[src/rtl/cla_8_bit_pkg.sv]
// Shared constants and operand type for the two-level carry-lookahead adder.
package cla_8_bit_pkg;

  localparam int CLA_WIDTH  = 8;
  localparam int CLA_GROUP  = 4;
  localparam int CLA_GROUPS = CLA_WIDTH / CLA_GROUP;

  typedef logic [CLA_WIDTH-1:0] operand_t;

endpackage

[src/rtl/cla_8_bit_cla_4bit.sv]
// First-level lookahead group: four-bit sum plus group generate/propagate.
// Every internal carry is a flat sum-of-products of g, p and the group
// carry-in, so nothing ripples from one bit to the next.
module cla_4bit
  import cla_8_bit_pkg::*;
(
  input  logic [CLA_GROUP-1:0] a,
  input  logic [CLA_GROUP-1:0] b,
  input  logic                 ci,
  output logic [CLA_GROUP-1:0] s,
  output logic                 GG,
  output logic                 GP
);

  logic [CLA_GROUP-1:0] g;
  logic [CLA_GROUP-1:0] p;
  logic [CLA_GROUP-1:0] c;

  // Per-bit generate and propagate terms.
  genvar gi;
  generate
    for (gi = 0; gi < CLA_GROUP; gi++) begin : g_bit
      assign g[gi] = a[gi] & b[gi];
      assign p[gi] = a[gi] ^ b[gi];
    end
  endgenerate

  // Carries into bits 1..3 use ci directly rather than c[0], keeping each
  // carry a two-level expression.
  assign c[0] = ci;
  assign c[1] = g[0] | (p[0] & ci);
  assign c[2] = g[1] | (p[1] & g[0]) | (p[1] & p[0] & ci);
  assign c[3] = g[2] | (p[2] & g[1]) | (p[2] & p[1] & g[0])
              | (p[2] & p[1] & p[0] & ci);

  assign s = p ^ c;

  // Group terms consumed by the second-level lookahead in the top.
  assign GG = g[3] | (p[3] & g[2]) | (p[3] & p[2] & g[1])
            | (p[3] & p[2] & p[1] & g[0]);
  assign GP = &p;

endmodule

[src/rtl/cla_8_bit.sv]
// Eight-bit two-level carry-lookahead adder with a combinational result and
// a one-cycle registered copy for pipelined consumers.
module cla_8_bit
  import cla_8_bit_pkg::*;
(
  input  logic                 clk,
  input  logic                 rst_n,
  input  logic [CLA_WIDTH-1:0] A,
  input  logic [CLA_WIDTH-1:0] B,
  input  logic                 Cin,
  output logic [CLA_WIDTH-1:0] Sum,
  output logic                 Cout,
  output logic [CLA_WIDTH-1:0] Sum_q,
  output logic                 Cout_q
);

  localparam int WIDTH = CLA_WIDTH;

  logic [CLA_GROUPS-1:0] gg;
  logic [CLA_GROUPS-1:0] gp;
  logic [CLA_GROUPS-1:0] gci;

  operand_t sum_q_reg;
  logic     cout_q_reg;

  // Second-level lookahead: the upper group's carry-in is formed from the
  // lower group's GG/GP and Cin, never from the lower group's internal carries.
  assign gci[0] = Cin;
  assign gci[1] = gg[0] | (gp[0] & Cin);
  assign Cout   = gg[1] | (gp[1] & gg[0]) | (gp[1] & gp[0] & Cin);

  genvar gi;
  generate
    for (gi = 0; gi < CLA_GROUPS; gi++) begin : g_group
      cla_4bit u_group (
        .a  (A[gi*CLA_GROUP +: CLA_GROUP]),
        .b  (B[gi*CLA_GROUP +: CLA_GROUP]),
        .ci (gci[gi]),
        .s  (Sum[gi*CLA_GROUP +: CLA_GROUP]),
        .GG (gg[gi]),
        .GP (gp[gi])
      );
    end
  endgenerate

  // Registered copy of the result; reset clears it without waiting for clk.
  always_ff @(posedge clk or negedge rst_n) begin
    if (!rst_n) begin
      sum_q_reg  <= '0;
      cout_q_reg <= 1'b0;
    end else begin
      sum_q_reg  <= Sum;
      cout_q_reg <= Cout;
    end
  end

  assign Sum_q  = sum_q_reg[WIDTH-1:0];
  assign Cout_q = cout_q_reg;

endmodule

[config.mk]
export PLATFORM = ihp-sg13g2
export DESIGN_NAME = cla_8_bit
export DESIGN_NICKNAME = d
export VERILOG_FILES = /design/src/rtl/cla_8_bit_pkg.sv /design/src/rtl/cla_8_bit_cla_4bit.sv /design/src/rtl/cla_8_bit.sv
export SDC_FILE = /design/constraint.sdc
export NUM_CORES = 1
export LEC_CHECK = 0
export ABC_AREA = 1
export BUFFER_PORTS_ARGS = -buffer_cell sg13g2_buf_1
export CAP_MARGIN = 10
export CORE_AREA = 35 35 98 101
export CTS_CLUSTER_SIZE = 5
export DETAILED_ROUTE_END_ITERATION = 12
export DIE_AREA = 0 0 133 136
export GPL_ROUTABILITY_DRIVEN = 0
export PLACE_DENSITY_LB_ADDON = 0.25
export SLEW_MARGIN = 0
export SYNTH_ARGS = -nofsm -noshare
export SYNTH_HDL_FRONTEND = slang
export SYNTH_SLANG_ARGS = --single-unit
export TNS_END_PERCENT = 50
[constraint.sdc]
create_clock -name clk -period 2.6 [get_ports clk]
set_input_delay 0.26 -clock clk [delete_from_list [all_inputs] [get_ports clk]]
set_output_delay 0.26 -clock clk [all_outputs]
set_load 0.005 [all_outputs]
# == After elaboration in Yosys (flattened, before gate mapping) ==
# Index checks and enable logic that the tools add are counted.
# totals
input_bits,19
word_cells,75
ff_bits,9
out_inout_bits,18
# op_classes
n_reduce_logical,2
n_bitwise,71
# ops
operator,count
bitwise AND 1 bit,40
OR 1 bit,21
AND reduction 4 bit,2
XOR 1 bit,8
XOR 4 bit,2

# == Longest topological paths before layout ==
# Gate-level depths: netlist of run 1.
# logic_depth
depth_word,9
ltp_mapped,15

# == Cells and area by module ==
# Synthesis of run 1 repeated with hierarchy kept, for this count alone.
# hier_totals
cells_unflattened,87
hier_area_um2,1124.9
# modules_own_cells
module,instances,area_each_um2,cells_per_inst,seq_area_each_um2
cla_4bit,2,312.1,36,0.0
cla_8_bit,1,500.8,15,440.9

# == Least setup slack after synthesis of run 1 ==
# OpenSTA, ideal clock, no wires.
# synth_timing
kind,input -> output
start,input A[0]
end,output Sum[7]
path_stages,15
t_arrival_ns,0.985
setup_slack_ns,1.355
path_buffers,0
t_required_ns,2.340
path_cell_list,nor2_2 -> o21ai_1 -> nand2_1 -> nand2_2 -> nand2_2 -> nand2_2 -> nand2_2 -> nand2_2 -> nand2_2 -> nand2_2 -> nand2_2 -> nand2_2 -> nand2_2 -> nand2_2 -> nand2_1
# synth_via
elab_chain_len,7
word_cells_on_any_way,10
# synth_rtl
item,line_no,source
from (decl),cla_8_bit.sv:8,"input logic [CLA_WIDTH-1:0] A,"
XOR 1 bit or bitwise AND 1 bit (tied branches),"cla_8_bit_cla_4bit.sv:24, cla_8_bit_cla_4bit.sv:23",
AND reduction 4 bit or bitwise AND 1 bit (tied branches),"cla_8_bit_cla_4bit.sv:41, cla_8_bit_cla_4bit.sv:40",
bitwise AND 1 bit or OR 1 bit (tied branches),"cla_8_bit.sv:29, cla_8_bit_cla_4bit.sv:40",
OR 1 bit (*),cla_8_bit.sv:29,assign gci[1] = gg[0] | (gp[0] & Cin);
bitwise AND 1 bit (*),cla_8_bit_cla_4bit.sv:34,| (p[2] & p[1] & p[0] & ci);
OR 1 bit (*),cla_8_bit_cla_4bit.sv:34,
XOR 4 bit (*),cla_8_bit_cla_4bit.sv:36,assign s = p ^ c;
to (decl),cla_8_bit.sv:11,"output logic [CLA_WIDTH-1:0] Sum,"
# Mark *: on every way between the ends. The rest lies on a longest branch, timed or not.

# == Worst setup path in the final report of run 1 ==
# layout_timing
start,input A[0]
end,output Cout
# layout_via
elab_chain_len,6
word_cells_on_any_way,10
# layout_rtl
item,line_no,source
bitwise AND 1 bit,cla_8_bit_cla_4bit.sv:23,assign g[gi] = a[gi] & b[gi];
bitwise AND 1 bit,cla_8_bit_cla_4bit.sv:40,| (p[3] & p[2] & p[1] & g[0]);
OR 1 bit,cla_8_bit_cla_4bit.sv:40,
bitwise AND 1 bit,cla_8_bit.sv:30,assign Cout = gg[1] | (gp[1] & gg[0]) | (gp[1] & gp[0] & Cin);
OR 1 bit,cla_8_bit.sv:30,
OR 1 bit (*),cla_8_bit.sv:30,
to (decl),cla_8_bit.sv:12,"output logic Cout,"
# Marked as above.

==> metrics, run 1 <==
final routed DRC violation total 0; RSZ-0062 raised after global routing false; Clock Sinks 9; clock root cell buf_2; number of H-tree levels 1; number of max-cap violations 0; largest net degree at the start of global routing 9; Rows 16; # fillers 272; instance area after placement 1230 sq um; crit path capture type output pin; area leader, netlist dfrbpq_1; Min-Delay Path Class in -> async; synthesized area per cell around 16 sq um; DRT Wirelength ~2600 microns; area of the multi-input gates just under 500 sq um; final core utilization about a third; detailed-route via count ~470; crit path kind in -> out; CTS Hold Bufs 0; initial antenna violation count 0; Final Cycle Share roughly three fifths; global-route wire length before repair 3660 microns; DRT Pass-1 Iters 2; final cell count without fillers 102; Final Hold Viols 0; DRT iter0 DRCs 5; Yosys top cell area share a little under half; Post-layout nets ~120; post-CTS sizing 0; P_leak 161 nW; Synth Cell Area 963 sq um; Placed Cells 98; Sequential Area 441 sq um; Synth Instances 61; FMAX 0.657 GHz; Critical Path Max Stage Delay 0.15 ns; CP Launch Type input pin; final cell area excluding filler cells ~1300 sq um; flops & latches, synth 9; Synth area leaders dfrbpq_1 46%, nand2_2 12%, xor2_1 12%; Total GRT Usage 1.96%; CTS tree built; Die ar. approximately 18,000 sq um; Clock transition at path regs 0.05 ns; Slew Limit Fails 0; die height ~140 microns; Crit Path Max Fanout 2; DP Wirelength 2470 microns; Slowest-stage cell, CP o21ai_1; Yosys Warn Count 1; total CTS buffers 3; share of cells above drive strength 1 about a fifth; most used cell, CP nand2_2; worst path cell trace buf_1 > nor2_2 > o21ai_1 > nand2_1 > nand2_2 > nand2_2 > nand2_2 > nand2_2 > nand2_2 > nand2_2 > nand3_1 > nand3_1 > a21oi_1 > buf_1; CP required about 2.3 ns; Pwr Total between 0.3 and 0.4 mW; Arr. time, crit path 1.26 ns; status finished, final reports clean; Overflow after GRT 0; average vias per placed instance between 4 and 5; Setup violations, final 0; library cells used by synthesis 15; Power Density about 270 nW/um^2; vias in the first global route 506; setup bufs post-CTS 0; most frequent cells in the layout 37 x buf_1, 13 x nand2_1, 11 x nand2_2; Most used DFF post-synth dfrbpq_1; I/O Pins 37; Sum Neg Setup Slack 0 ns; most common cell after layout, fill and taps aside buf_1; Post-DRT Antenna Nets 0; Slew @ Worst Pin roughly 0.20 ns; register area share after synthesis 45.8%; initial core utilization 25.3%; Core Area around 3800 sq um; Port Buf Inserts 36; Post-Synthesis Net Count 80; Chip Width around 130 microns; synthesis-to-layout area growth 31.3%; max-fanout violation count 0; Slew HR approximately nine tenths; maximum root-to-sink buffer count 2; VDD IR max around 0.00068 V; DR WL/cell around 26 microns; post-layout min period 1.52 ns; Tap Count 0; Antenna Cells 0
-- area by class of cell --
| type | count | share of cell area, % |
|---|---|---|
| clock buffers | 3 | 2.15 |
| clock inverters | 1 | 0.430 |
| inverters | 4 | 2.58 |
| multi-input cells | 48 | 38.7 |
| flip-flops and latches | 9 | 34.9 |
| repair buffers | 37 | 21.2 |
-- critical path: cells and delay by family --
family                 cells  cell delay, ns
AO/OA/AOI/OAI              2            0.26
buffers and inverters      2            0.17
AND/OR/NAND/NOR           10            0.58
-- cells in the mapped netlist, types with 2 or more instances --
cell type,count
nand3_1,3
inv_1,2
nor2b_1,3
xnor2_1,2
inv_4,2
a21oi_1,2
nand2_2,11
xor2_1,8
nand2_1,13
or2_2,2
dfrbpq_1,9
-- report_power, final --
part           switching [mW]  internal (mW)
Combinational          0.0450         0.0358
Clock                  0.0252         0.0240
Sequential            0.00267          0.212
-- per-stage QoR --
step / worst slack (ns) / hold WS [ns]
global route: 0.870 / 0.284
global placement: 1.11 / 0.437
finish: 1.08 / 0.281
floorplan: 1.35 / 0.357
CTS: 1.03 / 0.279
detailed placement: 1.06 / 0.436
-- flip-flops by register name, summed over array words and instances, names as in the netlist --
name    flops
Sum_q       8
Cout_q      1
-- worst paths after layout --
kind | depth (start not counted) | start | slack, ns | end
max in group asynchronous | 2 | rst_n | 2.05 | Sum_q[7]
min in group clk | 3 | Cin | 0.33 | Sum_q[0]
hold / removal | 1 | rst_n | 0.28 | Sum_q[0]
setup / recovery | 14 | A[0] | 1.08 | Cout
-- kinds of logic after synthesis --
logic type | after synthesis | share of synthesized area [%]
buffers and inverters | 4 | 3.39
XOR/XNOR | 10 | 15.1
AND/OR/NAND/NOR | 35 | 33.0
flip-flops | 9 | 45.8
AO/OA/AOI/OAI | 3 | 2.82
-- layer usage --
layer	GRT usage, %	wire [microns]
Metal3	2.85	1060
Metal2	5.30	1550
Metal4	0	4
Metal5	0	0
(Power assumes the default switching activity.)
==> run 2, diff against run 1 <==
--- a/config.mk
+++ b/config.mk
@@ -5,7 +5,7 @@
 export SDC_FILE = /design/constraint.sdc
 export NUM_CORES = 1
 export LEC_CHECK = 0
-export ABC_AREA = 1
+export ABC_AREA = 0
 export BUFFER_PORTS_ARGS = -buffer_cell sg13g2_buf_1
 export CAP_MARGIN = 10
 export CORE_AREA = 35 35 98 101
==> constraint.sdc (replaced) <==
create_clock -name clk -period 1.55 [get_ports clk]
set_input_delay 0.155 -clock clk [delete_from_list [all_inputs] [get_ports clk]]
set_output_delay 0.155 -clock clk [all_outputs]
set_load 0.005 [all_outputs]
==> metrics, run 2 <==
Core Area 3800 sq um (unchanged); vias in the first global route 549 (was 506); post-synthesis mux area share 0% (unchanged); number of H-tree levels 1 (unchanged); clock root cell buf_2 (unchanged); Post-DRT Antenna Nets 0 (unchanged); Post-Synthesis Net Count 84 (was 80); DRT iter0 DRCs 17 (was 5); Die ar. 18,100 sq um (unchanged); top-count cell post-synth xnor2_1 (was nand2_1); library cells used by synthesis 17 (was 15); Tap Count 0 (unchanged); P_leak 154 nW (was 161 nW); main combinational cell family by area after synthesis XOR/XNOR gates (was simple AND/OR/NAND/NOR gates); Sum Neg Setup Slack 0 ns (unchanged); Overflow after GRT 0 (unchanged); Slew Limit Fails 0 (unchanged); area leader, netlist dfrbpq_1 (unchanged); crit path kind in -> out (unchanged); area of the multi-input gates 593 sq um (was 490 sq um); Hold Path Cell Cnt 2; Setup violations, final 0 (unchanged); RSZ-0062 raised after global routing false (unchanged); Power Density 444 nW/um^2 (was 273 nW/um^2); Clock transition at path regs 0.05 ns (about the same); Chip Width 133 microns (unchanged); Pwr Total 0.601 mW (was 0.345 mW); initial core utilization 27.5% (was 25.3%); synthesized area per cell 16.1 sq um (was 15.8 sq um); final cell area excluding filler cells 1350 sq um (was 1260 sq um); Rows 16 (unchanged); number of max-cap violations 0 (unchanged); Most used DFF post-synth dfrbpq_1 (unchanged); maximum root-to-sink buffer count 2 (unchanged); CP required 1.39 ns (was 2.34 ns); most frequent cells in the layout 38 x buf_1, 12 x xnor2_1, 9 x dfrbpq_1 (was 37 x buf_1, 13 x nand2_1, 11 x nand2_2); Hold WS 0.178 ns (was 0.281 ns); Final Hold Viols 0 (unchanged); register area share after synthesis 42.2% (was 45.8%); FMAX between 0.7 and 0.8 GHz; most common cell after layout, fill and taps aside buf_1 (unchanged); instance area after placement 1310 sq um (was 1230 sq um); I/O Pins 37 (unchanged); Crit Path Max Fanout 5 (was 2); CTS tree built (unchanged); initial antenna violation count 0 (unchanged); Synth area leaders dfrbpq_1 42%, xnor2_1 17%, xor2_1 5.6% (was dfrbpq_1 46%, nand2_2 12%, xor2_1 12%); max reg flops 8 (unchanged); DR WL/cell 26.0 microns (was 25.6 microns); Total GRT Usage 2.14% (was 1.96%); detailed-route via count 519 (was 465); beginning of the critical path Cin (was A[0]); Clock Sinks 9 (unchanged); Port Buf Inserts 36 (unchanged); Yosys top cell area share 42.2% (was 45.8%); post-synthesis xor/xnor area fraction 22.2% (was 15.1%); final routed DRC violation total 0 (unchanged); Post-layout nets 127 (was 122); average vias per placed instance 4.85 (was 4.56); status finished, final reports clean (unchanged); Sequential Area 441 sq um (unchanged); # fillers 269 (was 272); Slew @ Worst Pin 0.222 ns (was 0.203 ns); hold endpoint Sum_q[0]; post-synthesis simple-gate area fraction 20.3% (was 33.0%); DP Wirelength 2610 microns (was 2470 microns); Synth Instances 65 (was 61); Min-Delay Path Class in -> reg (was in -> async); die height 136 microns (unchanged); Slew HR 91.1% (was 91.9%); DRT Pass-1 Iters 2 (unchanged); total CTS buffers 3 (unchanged); largest net degree at the start of global routing 8 (was 9); Arr. time, crit path 1.23 ns (was 1.26 ns); global-route wire length before repair 3940 microns (was 3660 microns); CP Launch Type input pin (unchanged); Antenna Cells 0 (unchanged); Synth Cell Area 1050 sq um (was 963 sq um); flops & latches, synth 9 (unchanged); post-synthesis compound-gate area fraction 14.2% (was 2.82%); share of cells above drive strength 1 3.74% (was 18.6%); top post-synthesis cells by count 12 x xnor2_1, 9 x dfrbpq_1, 6 x a21oi_1, 6 x nand2_1, 5 x or2_1 (was 13 x nand2_1, 11 x nand2_2, 9 x dfrbpq_1); max-fanout violation count 0 (unchanged); hold_sp A[0]; Final Cycle Share between 80 and 90%; crit path capture type output pin (unchanged); DRT Wirelength 2780 microns (was 2610 microns); VDD IR max 0.000884 V (was 0.000676 V); synthesis-to-layout area growth 29.5% (was 31.3%); post-layout min period about 1.4 ns; Yosys Warn Count 1 (unchanged)
==> run 2: worst max-delay path: stages <==
cell and delay [ns]:
buf_1 0.09, a21o_1 0.13, a221oi_1 0.21, a21o_1 0.17, nand4_1 0.16, a21oi_2 0.11, xnor2_1 0.11, buf_1 0.10
==> run 2: repair_timing <==
item	4_1_cts	5_1_grt
resized for setup	0	0
setup buffers	0	1
hold buffers	0	0
endpoints found under the setup margin	0	1
==> run 2: final cells by class <==
cell class                 count  area share, %
clock inverter                 1          0.402
clock buffer                   3           2.01
multi-input combinational     54           43.8
inverter                       2          0.804
sequential                     9           32.6
timing repair buffer          38           20.4
==> run 2: routing by layer <==
metal   vias up  global-route usage (%)  part of all wire, %  wire length (microns)
Metal1      313                       -                    -                      -
Metal2      204                    5.17                   54                   1510
Metal3        2                    3.58                   45                   1270
Metal4        0                       0                 0.14                      4
Metal5        -                       0                    0                      0
==> run 2: stage by stage <==
stage	worst slack (ns)	std cells	utilization, %
global placement	0.139	102	34.5
detailed placement	0.118	102	34.5
finish	0.165	107	35.6
floorplan	0.430	65	-
CTS	0.107	106	35.4
global route	0.0308	107	35.6
==> run 2: cell families after synthesis <==
family | after synthesis
compound gates | 14
xor+xnor | 16
buf+inv | 2
simple gates | 24
flops | 9
==> run 2: worst max-delay path by stage <==
| stage | end | depth (start not counted) | slack [ns] |
|---|---|---|---|
| after detailed placement | Sum[7] | 8 | 0.12 |
| final | Sum[7] | 8 | 0.17 |
| after floorplan | Sum[7] | 6 | 0.43 |
| after global placement | Sum[7] | 8 | 0.14 |
| after global routing | Sum[7] | 8 | 0.03 |
| after CTS | Sum[7] | 8 | 0.11 |
==> run 2: report_power, final <==
| group | switching (mW) | internal, mW | total (mW) |
|---|---|---|---|
| combinational | 0.0800 | 0.0675 | 0.147 |
| clock | 0.0454 | 0.0402 | 0.0858 |
| sequential | 0.00444 | 0.363 | 0.368 |
==> run 3, diff against run 2 <==
--- a/config.mk
+++ b/config.mk
@@ -6,12 +6,12 @@
 export NUM_CORES = 1
 export LEC_CHECK = 0
 export ABC_AREA = 0
-export BUFFER_PORTS_ARGS = -buffer_cell sg13g2_buf_1
 export CAP_MARGIN = 10
 export CORE_AREA = 35 35 98 101
 export CTS_CLUSTER_SIZE = 5
 export DETAILED_ROUTE_END_ITERATION = 12
 export DIE_AREA = 0 0 133 136
+export DONT_BUFFER_PORTS = 1
 export GPL_ROUTABILITY_DRIVEN = 0
 export PLACE_DENSITY_LB_ADDON = 0.25
 export SLEW_MARGIN = 0
==> metrics, run 3 (synthesis results as in run 2) <==
status finished, final reports clean (unchanged); CP Launch Type input pin (unchanged); total CTS buffers 3 (unchanged); Final Cycle Share 81.0% (was 89.3%); Setup violations, final 0 (unchanged); Crit Path Max Fanout 5 (unchanged); DR WL/cell 38.9 microns (was 26.0 microns); Tap Count 0 (unchanged); Post-layout nets 89 (was 127); global-route wire length before repair 3670 microns (was 3940 microns); Die ar. 18,100 sq um (unchanged); Chip Width 133 microns (unchanged); I/O Pins 37 (unchanged); final core utilization 28.3% (was 35.6%); Overflow after GRT 0 (unchanged); Slew Limit Fails 0 (unchanged); most frequent cells in the layout 12 x xnor2_1, 9 x dfrbpq_1, 6 x a21oi_1, 6 x nand2_1, 5 x or2_1 (was 38 x buf_1, 12 x xnor2_1, 9 x dfrbpq_1); clock root cell buf_2 (unchanged); CP required 1.39 ns (about the same); vias in the first global route 440 (was 549); Slew @ Worst Pin 0.239 ns (was 0.222 ns); Final Hold Viols 0 (unchanged); P_leak 172 nW (was 154 nW); crit path capture type output pin (unchanged); Power Density 504 nW/um^2 (was 444 nW/um^2); DP Wirelength 2500 microns (was 2610 microns); synthesis-to-layout area growth 3.12% (was 29.5%); post-CTS sizing 0 (unchanged); CTS Hold Bufs 0 (unchanged); Min-Delay Path Class in -> async (was in -> reg); Sum Neg Setup Slack 0 ns (unchanged); average vias per placed instance 6.09 (was 4.85); Port Buf Inserts 0 (was 36); share of cells above drive strength 1 5.80% (was 3.74%); crit path kind in -> out (unchanged); worst slack, placed 0.285 ns (was 0.118 ns); final routed DRC violation total 0 (unchanged); detailed-route via count 420 (was 519); DRT Pass-1 Iters 3 (was 2); FMAX 0.796 GHz (was 0.722 GHz); DRT iter0 DRCs 26 (was 17); Total GRT Usage 2.05% (was 2.14%); max-fanout violation count 0 (unchanged); Clock transition at path regs 0.05 ns (about the same); Arr. time, crit path 1.10 ns (was 1.23 ns); post-layout min period 1.26 ns (was 1.38 ns); DRT Wirelength 2680 microns (was 2780 microns); most common cell after layout, fill and taps aside xnor2_1 (was buf_1); Rows 16 (unchanged); Post-DRT Antenna Nets 0 (unchanged); Clock Sinks 9 (unchanged); Antenna Cells 0 (unchanged); final setup margin 0.295 ns (was 0.165 ns); VDD IR max 0.000622 V (was 0.000884 V); setup bufs post-CTS 0 (unchanged); max reg flops 8 (unchanged); maximum root-to-sink buffer count 2 (unchanged); die height 136 microns (unchanged); largest net degree at the start of global routing 10 (was 8); initial core utilization 27.5% (unchanged); number of H-tree levels 1 (unchanged); Core Area 3800 sq um (unchanged); Slew HR 90.5% (was 91.1%); number of max-cap violations 0 (unchanged); RSZ-0062 raised after global routing false (unchanged); CTS tree built (unchanged); initial antenna violation count 0 (unchanged)
[run 3: cell count changes in the layout (fill, tap and decap cells not counted), sizes merged]
cell / before / now
buf: 41 / 3
[run 3: final timing paths]
| path | start | to | slack, ns | cells after the start |
|---|---|---|---|---|
| max | Cin | Sum[7] | 0.29 | 6 |
| min | rst_n | Sum_q[1] | 0.09 | 0 |
| max in group asynchronous | rst_n | Cout_q | 1.44 | 0 |
| min in group clk | A[0] | Sum_q[0] | 0.14 | 1 |
[run 3: metal layers]
metal   track usage (%)  routed length, microns
Metal2             4.94                    1430
Metal3             3.42                    1250
Metal5                0                       0
Metal4                0                       0
[run 3: layout make-up]
type,count,area (sq um)
clock buffer,3,27.2
clock inverter,1,5.44
fill,266,2730
inverter,2,10.9
multi-input combinational,54,593
sequential,9,441
[run 3: metrics by stage]
| step | instances | area (sq um) | hold slack (ns) | power [mW] |
|---|---|---|---|---|
| floorplan | 65 | 1050 | 0.252 | 0.438 |
| global placement | 65 | 1050 | 0.258 | 0.471 |
| detailed placement | 65 | 1050 | 0.258 | 0.472 |
| CTS | 69 | 1080 | 0.0926 | 0.556 |
| global route | 69 | 1080 | 0.0804 | 0.574 |
| finish | 69 | 1080 | 0.0929 | 0.543 |
[run 3: worst max-delay path, cell delays in order]
cell	delay, ns
a21o_1	0.10
a221oi_1	0.23
a21o_1	0.17
nand4_1	0.18
a21oi_2	0.11
xnor2_1	0.14
[run 3: where the power goes]
group / switching, mW / internal [mW] / total [mW]
clock: 0.0449 / 0.0402 / 0.0853
sequential: 0.0149 / 0.364 / 0.379
combinational: 0.0445 / 0.0346 / 0.0791
